<file path="src/rtl/machine_press_solver_pkg.sv">
// Shared types and helpers for the minimum-press light-panel solver.
package machine_solver_pkg;

  typedef enum logic [1:0] {
    IDLE   = 2'd0,
    SEARCH = 2'd1,
    RESULT = 2'd2
  } state_t;

  // Width needed to hold a count in the range 0..n.
  function automatic int unsigned cnt_w(input int unsigned n);
    return $clog2(n + 32'd1);
  endfunction

  // True when candidate a must replace candidate b: a hits and either b
  // misses, a needs fewer presses, or both tie and a has the lower subset.
  function automatic logic lane_beats(
    input logic        hit_a,
    input int unsigned pc_a,
    input int unsigned s_a,
    input logic        hit_b,
    input int unsigned pc_b,
    input int unsigned s_b
  );
    logic beats;
    if (!hit_a) begin
      beats = 1'b0;
    end else if (!hit_b) begin
      beats = 1'b1;
    end else if (pc_a != pc_b) begin
      beats = (pc_a < pc_b);
    end else begin
      beats = (s_a < s_b);
    end
    return beats;
  endfunction

endpackage

</file>
<file path="src/rtl/machine_press_solver_chk.sv">
// Input-legality checks for accepted machine descriptors.
module machine_press_solver_chk #(
  parameter int unsigned MAX_NUM_LIGHTS  = 10,
  parameter int unsigned MAX_NUM_BUTTONS = 13
) (
  input logic                                 clk_i,
  input logic                                 rst_i,
  input logic                                 in_valid_i,
  input logic                                 in_ready_i,
  input logic [$clog2(MAX_NUM_LIGHTS+1)-1:0]  num_lights_i,
  input logic [$clog2(MAX_NUM_BUTTONS+1)-1:0] num_buttons_i
);

  a_legal_machine: assert property (@(posedge clk_i) disable iff (rst_i)
    (in_valid_i && in_ready_i) |->
      ((32'(num_lights_i) != 32'd0) &&
       (32'(num_lights_i) <= MAX_NUM_LIGHTS) &&
       (32'(num_buttons_i) <= MAX_NUM_BUTTONS)));

endmodule

</file>
<file path="src/rtl/machine_press_solver_lane.sv">
// One search lane: XOR of the selected buttons compared against the target
// on the active lights, plus the number of buttons pressed.
module subset_lane_eval #(
  parameter int unsigned NL   = 10,
  parameter int unsigned NB   = 13,
  parameter int unsigned PC_W = 4
) (
  input  logic [NB-1:0]         subset_i,
  input  logic [NB-1:0][NL-1:0] buttons_i,
  input  logic [NL-1:0]         target_i,
  input  logic [NL-1:0]         light_mask_i,
  output logic                  hit_o,
  output logic [PC_W-1:0]       popcount_o
);

  logic [NL-1:0]   acc_s;
  logic [PC_W-1:0] pc_s;

  // Accumulate toggles and press count of the selected buttons.
  always_comb begin
    acc_s = {NL{1'b0}};
    pc_s  = {PC_W{1'b0}};
    for (int b = 0; b < int'(NB); b++) begin
      if (subset_i[b]) begin
        acc_s = acc_s ^ buttons_i[b];
        pc_s  = pc_s + PC_W'(1);
      end else begin
        acc_s = acc_s;
        pc_s  = pc_s;
      end
    end
    hit_o      = (((acc_s ^ target_i) & light_mask_i) == {NL{1'b0}});
    popcount_o = pc_s;
  end

endmodule

</file>
<file path="src/rtl/machine_press_solver.sv">
// Exhaustive GF(2) minimum-press solver, LANES subsets per cycle.
// Optional running press total enabled by defining CFG_SOLVER_TOTAL_EN.
module machine_press_solver
  import machine_solver_pkg::*;
#(
  parameter int unsigned MAX_NUM_LIGHTS  = 10,
  parameter int unsigned MAX_NUM_BUTTONS = 13,
  parameter int unsigned LANES           = 4,
  parameter int unsigned TOTAL_W         = 32
) (
  input  logic                                            clk_i,
  input  logic                                            rst_i,
  input  logic                                            in_valid_i,
  output logic                                            in_ready_o,
  input  logic [$clog2(MAX_NUM_LIGHTS+1)-1:0]             in_num_lights_i,
  input  logic [$clog2(MAX_NUM_BUTTONS+1)-1:0]            in_num_buttons_i,
  input  logic [MAX_NUM_LIGHTS-1:0]                       in_target_i,
  input  logic [MAX_NUM_BUTTONS-1:0][MAX_NUM_LIGHTS-1:0]  in_buttons_i,
  output logic                                            out_valid_o,
  input  logic                                            out_ready_i,
  output logic                                            out_found_o,
  output logic [$clog2(MAX_NUM_BUTTONS+1)-1:0]            out_presses_o,
  output logic [MAX_NUM_BUTTONS-1:0]                      out_mask_o
`ifdef CFG_SOLVER_TOTAL_EN
  ,
  output logic [TOTAL_W-1:0]                              total_presses_o
`endif
);

  localparam int unsigned NB     = MAX_NUM_BUTTONS;
  localparam int unsigned NL     = MAX_NUM_LIGHTS;
  localparam int unsigned CNT_W  = cnt_w(MAX_NUM_BUTTONS);
  localparam int unsigned BASE_W = MAX_NUM_BUTTONS + 1;
  localparam int unsigned NODES  = 2 * LANES - 1;

  state_t                state_q, state_d;
  logic [CNT_W-1:0]      nb_q, nb_d;
  logic [NL-1:0]         light_mask_q, light_mask_d;
  logic [NL-1:0]         target_q, target_d;
  logic [NB-1:0][NL-1:0] buttons_q, buttons_d;
  logic [BASE_W-1:0]     base_q, base_d;
  logic [CNT_W-1:0]      best_q, best_d;
  logic [NB-1:0]         best_mask_q, best_mask_d;
  logic                  found_q, found_d;
  logic                  in_ready_q, in_ready_d;
  logic                  out_valid_q, out_valid_d;
  logic                  out_found_q, out_found_d;
  logic [CNT_W-1:0]      out_presses_q, out_presses_d;
  logic [NB-1:0]         out_mask_q, out_mask_d;

  logic [BASE_W-1:0]     limit_s;
  logic [BASE_W-1:0]     lane_s_s   [LANES];
  logic                  lane_raw_s [LANES];
  logic                  lane_hit_s [LANES];
  logic [CNT_W-1:0]      lane_pc_s  [LANES];
  logic                  win_hit_s;
  logic [CNT_W-1:0]      win_pc_s;
  logic [NB-1:0]         win_s_s;

  assign limit_s = BASE_W'(1) << nb_q;

  for (genvar k = 0; k < int'(LANES); k++) begin : g_lane
    assign lane_s_s[k] = base_q + BASE_W'(k);

    subset_lane_eval #(.NL(NL), .NB(NB), .PC_W(CNT_W)) u_lane (
      .subset_i     (lane_s_s[k][NB-1:0]),
      .buttons_i    (buttons_q),
      .target_i     (target_q),
      .light_mask_i (light_mask_q),
      .hit_o        (lane_raw_s[k]),
      .popcount_o   (lane_pc_s[k])
    );

    // Subsets past the end of the search space never count as hits.
    assign lane_hit_s[k] = lane_raw_s[k] && (lane_s_s[k] < limit_s);
  end

  // Min-reduction tree over lanes; left children always carry lower subsets.
  always_comb begin
    logic             node_hit [NODES];
    logic [CNT_W-1:0] node_pc  [NODES];
    logic [NB-1:0]    node_s   [NODES];
    for (int k = 0; k < int'(LANES); k++) begin
      node_hit[int'(LANES) - 1 + k] = lane_hit_s[k];
      node_pc[int'(LANES) - 1 + k]  = lane_pc_s[k];
      node_s[int'(LANES) - 1 + k]   = lane_s_s[k][NB-1:0];
    end
    for (int i = int'(LANES) - 2; i >= 0; i--) begin
      if (lane_beats(node_hit[2*i+2], 32'(node_pc[2*i+2]), 32'(node_s[2*i+2]),
                     node_hit[2*i+1], 32'(node_pc[2*i+1]), 32'(node_s[2*i+1]))) begin
        node_hit[i] = node_hit[2*i+2];
        node_pc[i]  = node_pc[2*i+2];
        node_s[i]   = node_s[2*i+2];
      end else begin
        node_hit[i] = node_hit[2*i+1];
        node_pc[i]  = node_pc[2*i+1];
        node_s[i]   = node_s[2*i+1];
      end
    end
    win_hit_s = node_hit[0];
    win_pc_s  = node_pc[0];
    win_s_s   = node_s[0];
  end

  // FSM next-state and datapath updates.
  always_comb begin
    state_d       = state_q;
    nb_d          = nb_q;
    light_mask_d  = light_mask_q;
    target_d      = target_q;
    buttons_d     = buttons_q;
    base_d        = base_q;
    best_d        = best_q;
    best_mask_d   = best_mask_q;
    found_d       = found_q;
    out_found_d   = out_found_q;
    out_presses_d = out_presses_q;
    out_mask_d    = out_mask_q;
    case (state_q)
      IDLE: begin
        if (in_valid_i && in_ready_q) begin
          nb_d      = in_num_buttons_i;
          target_d  = in_target_i;
          buttons_d = in_buttons_i;
          for (int i = 0; i < int'(NL); i++) begin
            light_mask_d[i] = (32'(i) < 32'(in_num_lights_i));
          end
          base_d      = {BASE_W{1'b0}};
          best_d      = {CNT_W{1'b1}};
          best_mask_d = {NB{1'b0}};
          found_d     = 1'b0;
          state_d     = SEARCH;
        end else begin
          state_d = IDLE;
        end
      end
      SEARCH: begin
        if (win_hit_s && (win_pc_s < best_q)) begin
          best_d      = win_pc_s;
          best_mask_d = win_s_s;
          found_d     = 1'b1;
        end else begin
          best_d = best_q;
        end
        base_d = base_q + BASE_W'(LANES);
        if ((base_q + BASE_W'(LANES)) >= limit_s) begin
          out_found_d   = found_d;
          out_presses_d = best_d;
          out_mask_d    = best_mask_d;
          state_d       = RESULT;
        end else begin
          state_d = SEARCH;
        end
      end
      RESULT: begin
        if (out_ready_i) begin
          state_d = IDLE;
        end else begin
          state_d = RESULT;
        end
      end
      default: begin
        state_d = IDLE;
      end
    endcase
    in_ready_d  = (state_d == IDLE);
    out_valid_d = (state_d == RESULT);
  end

  // State and output registers with synchronous reset.
  always_ff @(posedge clk_i) begin
    if (rst_i) begin
      state_q       <= IDLE;
      nb_q          <= {CNT_W{1'b0}};
      light_mask_q  <= {NL{1'b0}};
      target_q      <= {NL{1'b0}};
      buttons_q     <= '0;
      base_q        <= {BASE_W{1'b0}};
      best_q        <= {CNT_W{1'b1}};
      best_mask_q   <= {NB{1'b0}};
      found_q       <= 1'b0;
      in_ready_q    <= 1'b1;
      out_valid_q   <= 1'b0;
      out_found_q   <= 1'b0;
      out_presses_q <= {CNT_W{1'b1}};
      out_mask_q    <= {NB{1'b0}};
    end else begin
      state_q       <= state_d;
      nb_q          <= nb_d;
      light_mask_q  <= light_mask_d;
      target_q      <= target_d;
      buttons_q     <= buttons_d;
      base_q        <= base_d;
      best_q        <= best_d;
      best_mask_q   <= best_mask_d;
      found_q       <= found_d;
      in_ready_q    <= in_ready_d;
      out_valid_q   <= out_valid_d;
      out_found_q   <= out_found_d;
      out_presses_q <= out_presses_d;
      out_mask_q    <= out_mask_d;
    end
  end

  assign in_ready_o    = in_ready_q;
  assign out_valid_o   = out_valid_q;
  assign out_found_o   = out_found_q;
  assign out_presses_o = out_presses_q;
  assign out_mask_o    = out_mask_q;

`ifdef CFG_SOLVER_TOTAL_EN
  logic [TOTAL_W-1:0] total_q, total_d;

  // Add the press count of every solved machine as it is handed off.
  always_comb begin
    if (out_valid_q && out_ready_i && out_found_q) begin
      total_d = total_q + TOTAL_W'(out_presses_q);
    end else begin
      total_d = total_q;
    end
  end

  // Running total register, cleared only by reset.
  always_ff @(posedge clk_i) begin
    if (rst_i) begin
      total_q <= {TOTAL_W{1'b0}};
    end else begin
      total_q <= total_d;
    end
  end

  assign total_presses_o = total_q;
`endif

  machine_press_solver_chk #(
    .MAX_NUM_LIGHTS  (MAX_NUM_LIGHTS),
    .MAX_NUM_BUTTONS (MAX_NUM_BUTTONS)
  ) u_chk (
    .clk_i         (clk_i),
    .rst_i         (rst_i),
    .in_valid_i    (in_valid_i),
    .in_ready_i    (in_ready_q),
    .num_lights_i  (in_num_lights_i),
    .num_buttons_i (in_num_buttons_i)
  );

endmodule

</file>
<file path="config.mk">
export PLATFORM = ihp-sg13g2
export DESIGN_NAME = machine_press_solver
export DESIGN_NICKNAME = d
export VERILOG_FILES = /design/src/rtl/machine_press_solver_pkg.sv /design/src/rtl/machine_press_solver_chk.sv /design/src/rtl/machine_press_solver_lane.sv /design/src/rtl/machine_press_solver.sv
export SDC_FILE = /design/constraint.sdc
export NUM_CORES = 1
export LEC_CHECK = 0
export BUFFER_PORTS_ARGS = -buffer_cell sg13g2_buf_2
export CORE_UTILIZATION = 37
export DETAILED_ROUTE_END_ITERATION = 10
export SLEW_MARGIN = 20
export SYNTH_ARGS = -nofsm -noshare
export SYNTH_HDL_FRONTEND = slang
export SYNTH_SLANG_ARGS = --single-unit
</file>
<file path="constraint.sdc">
create_clock -name clk_i -period 2.9 [get_ports clk_i]
set_input_delay 0.29 -clock clk_i [delete_from_list [all_inputs] [get_ports clk_i]]
set_output_delay 0.29 -clock clk_i [all_outputs]
set_load 0.02 [all_outputs]
</file>
Yosys cells after proc, flatten, opt, wreduce, memory -nomap -nowiden
Index checks and enable logic that the tools add are counted.

Reduce and logical (&&, ||, !) cells: 16. Bitwise operators: 56. Magnitude comparators: 22. Shift operators: 1. Add/sub/neg operators: 52. Equal/unequal tests: 7. Mux-type cells: 137.

Operators with widths (number): $mux W10 (52); $xor A10 B10 Y10 (52); $mux W4 (53); $add A4 B1 Y4 const B (44); $mux W13 (5); $lt A14 B14 Y1 (4); $and A10 B10 Y10 (4); $logic_not A10 Y1 (4); $lt A13 B13 Y1 (3); $add A14 B2 Y14 const B (2); $pmux W14 S2 (1); $pmux W13 S2 (1); $mux W1 (19); $lt A3 B4 Y1 const A (4); $lt A4 B4 Y1 (4); $add A14 B1 Y14 const B (1); $add A14 B3 Y14 const B (1); $ge A14 B14 Y1 (1); $mux W14 (1); $shl A1 B4 Y14 const A (1); $ne A4 B4 Y1 (3); $add A1 B1 Y2 const B (4); $lt A1 B4 Y1 const A (2); $lt A2 B4 Y1 const A (2); other kinds (12) (23).

Output and inout bits: 20. Flip-flop bits (word level): 208. Bits of input ports: 152. Word-level logic and storage cells: 317.

Logic depth before layout (Yosys ltp)
Gate-level depths: netlist of run 1.

Depth after elaboration: 42. Depth in mapped cells: 28. Depth with buffers taken out: 18.

Hierarchy
A second synthesis of run 1 with hierarchy kept.

Cell total of the unflattened synthesis: 3055. Area, all modules: 38490.4 µm².

By module, submodules not included: machine_press_solver (area each 19919.5 µm², sequential area each 10042.7 µm², cells an instance 1315, instances 1); subset_lane_eval (g_lane[1].u_lane ...) (area each 4639.1 µm², sequential area each 0.0 µm², cells an instance 433, instances 3); subset_lane_eval (g_lane[0].u_lane) (area each 4653.7 µm², sequential area each 0.0 µm², cells an instance 441, instances 1).

Worst setup path before layout of run 1
OpenSTA, ideal clock, no wires.

Kind: register to register. Start: reg base_q[8]. End: reg best_mask_q[9]. Library setup time: 0.123 ns. Slack: -0.108 ns. Clock period less this slack: 3.008 ns. Arrival time: 2.886 ns. Required time: 2.777 ns. Buffers on the path: 7. Cell stages (with the launch flop): 26. Cells stage by stage: dfrbpq_1 -> buf_8 -> buf_8 -> nand2_1 -> xor2_1 -> xnor2_1 -> buf_2 -> xor2_1 -> mux2_1 -> a221oi_1 -> nand4_1 -> nor4_2 -> nand4_1 -> buf_4 -> o21ai_1 -> nand4_1 -> xnor2_1 -> a221oi_1 -> nand3_1 -> a221oi_1 -> buf_8 -> a21o_2 -> buf_8 -> buf_16 -> a22oi_1 -> nor2_2.

Cells in the longest elaborated chain, start to end: 26. Elaborated cells between the ends (all ways): 126. Classes of those cells: 19 x add/sub; 11 x order compare; 3 x eq/ne; 60 x mux; 24 x bitwise; 9 x reduce/logical.

Ends and longest elaborated chain: start: declaration (RTL line machine_press_solver.sv:41) `logic [BASE_W-1:0] base_q, base_d;`; start signal: assignment (RTL line machine_press_solver.sv:178) `base_q <= {BASE_W{1'b0}};`; start signal: assignment (RTL line machine_press_solver.sv:193) `base_q <= base_d;`; parallel branches: the longest is 24 deep, another holds $add A14 B2 Y14; $mux W13 * (RTL line machine_press_solver.sv:138) `if (win_hit_s && (win_pc_s < best_q)) begin`; $pmux W13 S2 * (RTL line machine_press_solver.sv:119) `case (state_q)`; end signal: assignment (RTL line machine_press_solver.sv:180) `best_mask_q <= {NB{1'b0}};`; end signal: assignment (RTL line machine_press_solver.sv:195) `best_mask_q <= best_mask_d;`; end: declaration (RTL line machine_press_solver.sv:43) `logic [NB-1:0] best_mask_q, best_mask_d;`.

Mark *: on every way between the ends. A chain may end at the register's enable or synchronous reset.

Final worst setup path of run 1
Start: reg base_q[7]. End: reg out_presses_q[1] (netlist: out_presses_o[1]).

Cells in the longest elaborated chain, start to end: 27. Elaborated cells between the ends (all ways): 143. Classes of those cells: 24 x add/sub; 12 x order compare; 3 x eq/ne; 66 x mux; 28 x bitwise; 10 x reduce/logical.

Ends and longest elaborated chain: parallel branches: the longest is 27 deep, another holds $add A14 B2 Y14; end signal: assignment (RTL line machine_press_solver.sv:185) `out_presses_q <= {CNT_W{1'b1}};`; end signal: assignment (RTL line machine_press_solver.sv:200) `out_presses_q <= out_presses_d;`; end: declaration (RTL line machine_press_solver.sv:48) `logic [CNT_W-1:0] out_presses_q, out_presses_d;`.

Several ways; the timed one is not identified.

==> results of run 1 <==
==> stage by stage <==
step | total power [uW] | hold WS [ns] | setup WS, ns
2_1_floorplan | 6130 | 0.278 | -0.0229
3_3_place_gp | 6980 | 0.290 | -0.567
3_5_place_dp | 7030 | 0.295 | -0.688
4_1_cts | 9490 | 0.125 | -0.454
5_1_grt | 9960 | 0.119 | -0.745
6_report | 9520 | 0.154 | -0.491
==> cells by family after synthesis <==
group,after synthesis,synth area share [%]
DFF,205,39.6
xor gates and xnor gates,163,9.32
buffers and inverters,227,8.94
AOI/OAI and AO/OA,358,13.6
muxes,22,1.57
and+or+nand+nor,824,26.9
other,1,0.0286
==> repair_timing <==
action / CTS / global route
pin swaps: 35 / 46
endpoints found under the setup margin: 36 / 38
setup buffers: 23 / 4
resized for setup: 33 / 39
==> cell usage in the layout, fill, tap and decap left out, drive strengths merged <==
cell,synthesis,layout
buf,190,714
nand2,449,449
tiehi,1,205
dfrbpq,205,205
a21oi,193,193
nor2,119,119
xnor2,103,103
o21ai,93,93
xor2,60,60
nor3,51,51
a22oi,44,44
inv,37,37
nand3b,29,29
and2,28,28
nand3,25,25
or2,25,25
and3,23,23
mux2,22,22
nand2b,21,21
a221oi,16,16
nor2b,14,14
or3,14,14
nand4,13,13
a21o,12,12
nor4,6,6
and4,5,5
or4,2,2
==> final cells by class <==
class / instances / area (um^2)
fill: 4104 / 35000
multi-input combinational: 1367 / 13200
sequential: 205 / 10100
timing repair buffer: 680 / 5880
tie: 205 / 1490
clock buffer: 34 / 1410
inverter: 37 / 203
==> routing by layer <==
layer | vias to the layer above | global-route usage [%] | share of wire (%)
Metal1 | 7355 | - | -
Metal2 | 6274 | 22.3 | 53
Metal3 | 346 | 14.0 | 43
Metal4 | 0 | 0.473 | 4.3
Metal5 | - | 0 | 0
==> worst max-delay path, delay by kind of cell (launching register included) <==
family | cells | cell delay [ns]
AND/OR/NAND/NOR | 9 | 1.04
buffers and inverters | 6 | 0.69
AO/OA/AOI/OAI | 5 | 0.77
XOR/XNOR | 4 | 0.53
flip-flops | 1 | 0.23
==> registers in the layout, indices dropped and copies added (netlist names), 2 cells and up <==
signal and flops:
buttons_q 130, out_presses_o 4, best_mask_q 13, base_q 12, target_q 10, out_mask_o 13, nb_q 4, best_q 4
state_q 2, light_mask_q 10
==> power by group through the flow <==
stage                     Combinational, uW  Clock (uW)  Sequential [uW]
after floorplan                        1590           0             4540
after global placement                 2370           0             4620
after detailed placement               2410           0             4620
after CTS                              2460        2430             4600
after global routing                   2790        2540             4630
final                                  2520        2400             4590
==> path summary, 6_finish.rpt <==
check | start | to | slack (ns) | cells past startpoint
max | base_q[7]$_SDFFE_PP0P_ | out_presses_o[1]$_SDFFE_PP1P_ | -0.49 | 24
min reg2reg | buttons_q[61]$_SDFFE_PP0P_ | buttons_q[61]$_SDFFE_PP0P_ | 0.30 | 2
max reg2reg | base_q[7]$_SDFFE_PP0P_ | out_presses_o[1]$_SDFFE_PP1P_ | -0.49 | 24
min | in_target_i[1] | target_q[1]$_SDFFE_PP0P_ | 0.15 | 3
==> metrics.yaml, run 1 <==
final_layout:
  postLayoutCellArea_mm2: 0.0322
  design.final.nets: 2679
  layout-area-overhead-vs-synth_pct: 27.0
  finish.cell_count_without_fillers: 2528
  final_layout_size_suffix_gt1_share_pct: 14.1
  num_antenna_cells: 0
  utilization_after_layout_pct: 47.9
sta:
  worst_slew_margin_rel_pct: 85.6
  final_min_period_over_clock_period_pct: 117
  finalSetupTns_ns: -15.22
  setup_viol: 34
  achievable-frequency_ghz: 0.295
  min_period_ns: 3.39
  finalWorstSetupSlack_ns: -0.491
  worstMarginPinSlew_ns: 0.360
  finalMaxSlewViolations: 0
  grt_setup_unrepaired: "yes"
  fanout_violations: 0
  final-hold-violation-count: 0
  final.setup_skew_ns: 0.00986
floorplan:
  fp.dieArea_mm2: 0.0881
  fp.dieW_um: 297
  well_tap_count: 0
  fp-row-count: 68
  io_pins: 172
  core_area_mm2: 0.0672
  starting_utilization_of_the_core_area_pct: 37.7
  dieHeight_um: 297
setup_path:
  crit_path_cell_trace: "nand2_2 > xnor2_1 > xnor2_1 > buf_2 > xnor2_1 > buf_8 > and2_1 > a221oi_1 > nand4_1 > nor4_2 > nand4_1 > buf_2 > o21ai_1 > nand4_1 > xnor2_1 > a221oi_1 > nand3_1 > a221oi_1 > buf_4 > buf_8 > buf_8 > or3_1 > and3_1 > o21ai_1"
  critPathMostFrequentCell: "xnor2_1"
  timing.critical_path.required_ns: 3.08
  cp_data_arrival_time_ns: 3.57
  critical_path_peak_fanout: 6
  timing.critical_path.from_type: "flop"
  worst_setup_path_end_kind: "flop"
  crit_path_max_incr_delay_ns: 0.23
  critPathKind: "reg2reg"
  timing.critical_path.slowest_stage_cell: "dfrbpq_2"
placement:
  globalplace.congestion: 0.545
  placedCellCount: 2470
  dp_hpwl_um: 50800
  placement.io_buffers: 171
  place_area_mm2: 0.0303
detailed_routing:
  avgViaCountPerCell: 5.53
  drt_iter0_markers: 812
  wl_per_cell_um: 24.3
  finalWirelength_um: 61500
  drt_first_pass_iters: 5
  wl_metal3_um: 26400
  drc: 0
  num_vias: 13975
  wl_metal4_um: 2660
  metal2Wirelength_um: 32400
  detail-route-antenna-nets: 0
yosys:
  synth-seq-cells: 205
  gate_count_post_synth: 1800
  synthFlopType: "dfrbpq_1"
  netlist_area_mm2: 0.0254
  synth.yosys.warnings: 1
  syn-mean-instance-area_um2: 14.1
  ys_top_cells_by_area: "dfrbpq_1 (40%), nand2_1 (13%), a21oi_1 (6.9%)"
  synth_common_cells: "nand2_1 (441), dfrbpq_1 (205), a21oi_1 (193)"
  seq_area_frac_synth_pct: 39.6
  ys_types: 36
  most_used_standard_cell_by_instance_count_after_synthesis: "nand2_1"
  top_cell_type_by_total_area_after_synthesis: "dfrbpq_1"
  synth_top_area_share_pct: 39.6
clock_tree:
  cts-root-buf: "buf_8"
  tritoncts: "built"
  maximum_clock_path_buffer_count: 3
  numClockSinks: 205
  cts_hold_buffers: 0
  clk-insertion-delay-late_ns: 0.31
  cts.reportedPaths.clkPinSlew_ns: 0.03
  cts-htree-levels: 2
  cts_inserted_buffers: 31
power_and_ir_drop:
  power.internal_uw: 7040
  switching_share_pct: 26.0
  clock_power_share_pct: 25.3
  power.combinational.fraction_pct: 26.5
  total_switching_power_uw: 2470
  pwr_density_cell_mw_per_mm2: 295
  power.static_leakage_uw: 2.34
  power.share.sequential_pct: 48.3
  vdd_ir_drop_max_mv: 6.22
grt:
  grt_antenna_before_repair: 0
  grt-ovfl-total: 0
  globalRouteTotalUtil_pct: 8.98
  grt_start_max_net_pins: 9
  grt_pass1_wl_um: 94400
  via_count_of_the_first_global_routing_pass: 14024
min_path:
  min-delay-path-class: "in2reg"
run_status:
  run_status: "finished, violations left"
  failed_checks: "setup timing"
job:
  maxCapViolCount: 0
Note: power is estimated with default switching activity, not from simulation.
==> run 2: changes to the inputs <==
Settings changed: CORE_ASPECT_RATIO set to 0.8.
==> metrics.yaml, run 2 (synthesis results as in run 1) <==
floorplan:
  fp-row-count: 61
  io_pins: 172
  well_tap_count: 0
  dieHeight_um: 269
  fp.dieW_um: 328
  fp.dieArea_mm2: 0.0883
  core_area_mm2: 0.0674
  starting_utilization_of_the_core_area_pct: 37.7
setup_path:
  ff2ff_setup_slack_ns: -0.67
  timing.critical_path.required_ns: 3.03
  worst_setup_path_end_kind: "flop"
  critical_path_peak_fanout: 8
  timing.critical_path.from_type: "flop"
  critical_path_buf_inv_count: 9
  timing.critical_path.slowest_stage_cell: "dfrbpq_2"
  timing.critical_path.max_delay_family: "simple AND/OR/NAND/NOR gates"
  crit_path_max_incr_delay_ns: 0.23
  critPathKind: "reg2reg"
  cp_data_arrival_time_ns: 3.70
clock_tree:
  cts.reportedPaths.clkPinSlew_ns: 0.03
  cts_hold_buffers: 0
  cts-root-buf: "buf_16"
  cts_inserted_buffers: 31
  numClockSinks: 205
  tritoncts: "built"
  maximum_clock_path_buffer_count: 3
  clk-insertion-delay-late_ns: 0.26
  cts-htree-levels: 2
final_layout:
  design.final.nets: 2741
  num_antenna_cells: 0
  layout-area-overhead-vs-synth_pct: 29.0
  finish.cell_count_without_fillers: 2590
  most_frequent_cells_in_the_layout: "buf_1 (461), nand2_1 (435), buf_2 (246)"
  layout.cells.most_common: "buf_1"
  max_flop_register: "buttons_q"
  fillers: 4129
  final_layout_size_suffix_gt1_share_pct: 14.0
  flip_flop_count_of_the_largest_register_after_layout: 130
  utilization_after_layout_pct: 48.6
grt:
  grt_antenna_before_repair: 0
  grt_start_max_net_pins: 9
  grt_pass1_wl_um: 100000
  grt-ovfl-total: 0
  via_count_of_the_first_global_routing_pass: 14616
  globalRouteTotalUtil_pct: 9.59
placement:
  placedCellCount: 2497
  globalplace.congestion: 0.528
  placement.io_buffers: 171
  dp_hpwl_um: 53300
  pre_cts_ws_ns: -0.846
sta:
  finalMaxSlewViolations: 0
  finalWorstSetupSlack_ns: -0.675
  worstMarginPinSlew_ns: 0.360
  worst_hold_slack_ns: 0.200
  min_period_ns: 3.57
  worst_slew_margin_rel_pct: 85.6
  final_min_period_over_clock_period_pct: 123
  fanout_violations: 0
  final.setup_skew_ns: 0.00971
  setup_viol: 36
  achievable-frequency_ghz: 0.280
  grt_setup_unrepaired: "yes"
  final-hold-violation-count: 0
power_and_ir_drop:
  switching_share_pct: 26.6
  pwr_density_cell_mw_per_mm2: 301
  clock_power_share_pct: 26.2
  vdd_ir_drop_max_mv: 19.2
  total_switching_power_uw: 2620
  power.share.sequential_pct: 46.7
  power.combinational.fraction_pct: 27.1
  power.static_leakage_uw: 2.31
  power.internal_uw: 7220
detailed_routing:
  detail-route-antenna-nets: 0
  drt_first_pass_iters: 4
  finalWirelength_um: 66100
  drc: 0
  wl_per_cell_um: 25.5
  drt_iter0_markers: 705
  num_vias: 14187
  avgViaCountPerCell: 5.48
job:
  maxCapViolCount: 0
min_path:
  min-delay-path-class: "in2reg"
run_status:
  run_status: "finished, violations left"
  failed_checks: "setup timing"
-- run 2: cell types whose count changed in the layout (fill, tap and decap cells not counted), moves of 4 or more --
cell / change
buf_16: +7
nand2_2: -4
buf_1: +46
buf_4: +4
buf_8: -12
nor3_1: +8
nor3_2: -8
nand2_1: +4
buf_2: +17
-- run 2: path summary, 6_finish.rpt --
path	from	to	depth (start not counted)
min	in_target_i[0]	target_q[0]$_SDFFE_PP0P_	3
max reg2reg	base_q[8]$_SDFFE_PP0P_	best_mask_q[12]$_SDFFE_PP0P_	27
min reg2reg	buttons_q[21]$_SDFFE_PP0P_	buttons_q[21]$_SDFFE_PP0P_	2
max	base_q[8]$_SDFFE_PP0P_	best_mask_q[12]$_SDFFE_PP0P_	27
-- run 2: area by class of cell --
class | instances | area (um^2) | share of cell area (%)
Clock buffer | 34 | 1520 | 4.64
Inverter | 37 | 203 | 0.621
Multi-Input combinational cell | 1367 | 13100 | 40.1
Sequential cell | 205 | 10100 | 30.7
Tie cell | 205 | 1490 | 4.54
Timing Repair Buffer | 742 | 6350 | 19.4
-- run 2: worst register-to-register path: cells and delay by family, from the launching register on --
kind,cells,stage delay [ns]
buf+inv,9,0.90
compound gates,6,0.79
xor+xnor,2,0.28
mux,1,0.21
simple gates,9,1.02
flops,1,0.23
-- run 2: routing by layer --
layer	up-vias	share of wire [%]	wire length [um]	global-route usage (%)
Metal5	-	0.15	96	0
Metal4	10	3.2	2110	0.246
Metal3	383	47	31100	16.6
Metal2	6340	50	32900	22.0
Metal1	7454	-	-	-
-- run 2: timing repair --
item,in CTS,in global routing
gates resized for setup,30,34
endpoints found under the setup margin,36,38
setup buffers,36,23
pin swaps,44,51
-- run 2: power by group through the flow --
stage,combinational (uW),clock (uW),sequential (uW)
floorplan,1590,0,4540
global placement,2360,0,4620
finish,2660,2580,4600
detailed placement,2420,0,4630
global route,2920,2710,4640
CTS,2530,2610,4600
-- run 2: metrics by stage --
step | cell area (um^2) | setup TNS [ns] | power [uW]
after floorplan | 26900 | -0.223 | 6130
after global placement | 30400 | -27.81 | 6980
after detailed placement | 30500 | -27.52 | 7050
after CTS | 32400 | -13.23 | 9740
after global routing | 32700 | -27.05 | 10300
final | 32700 | -22.12 | 9850
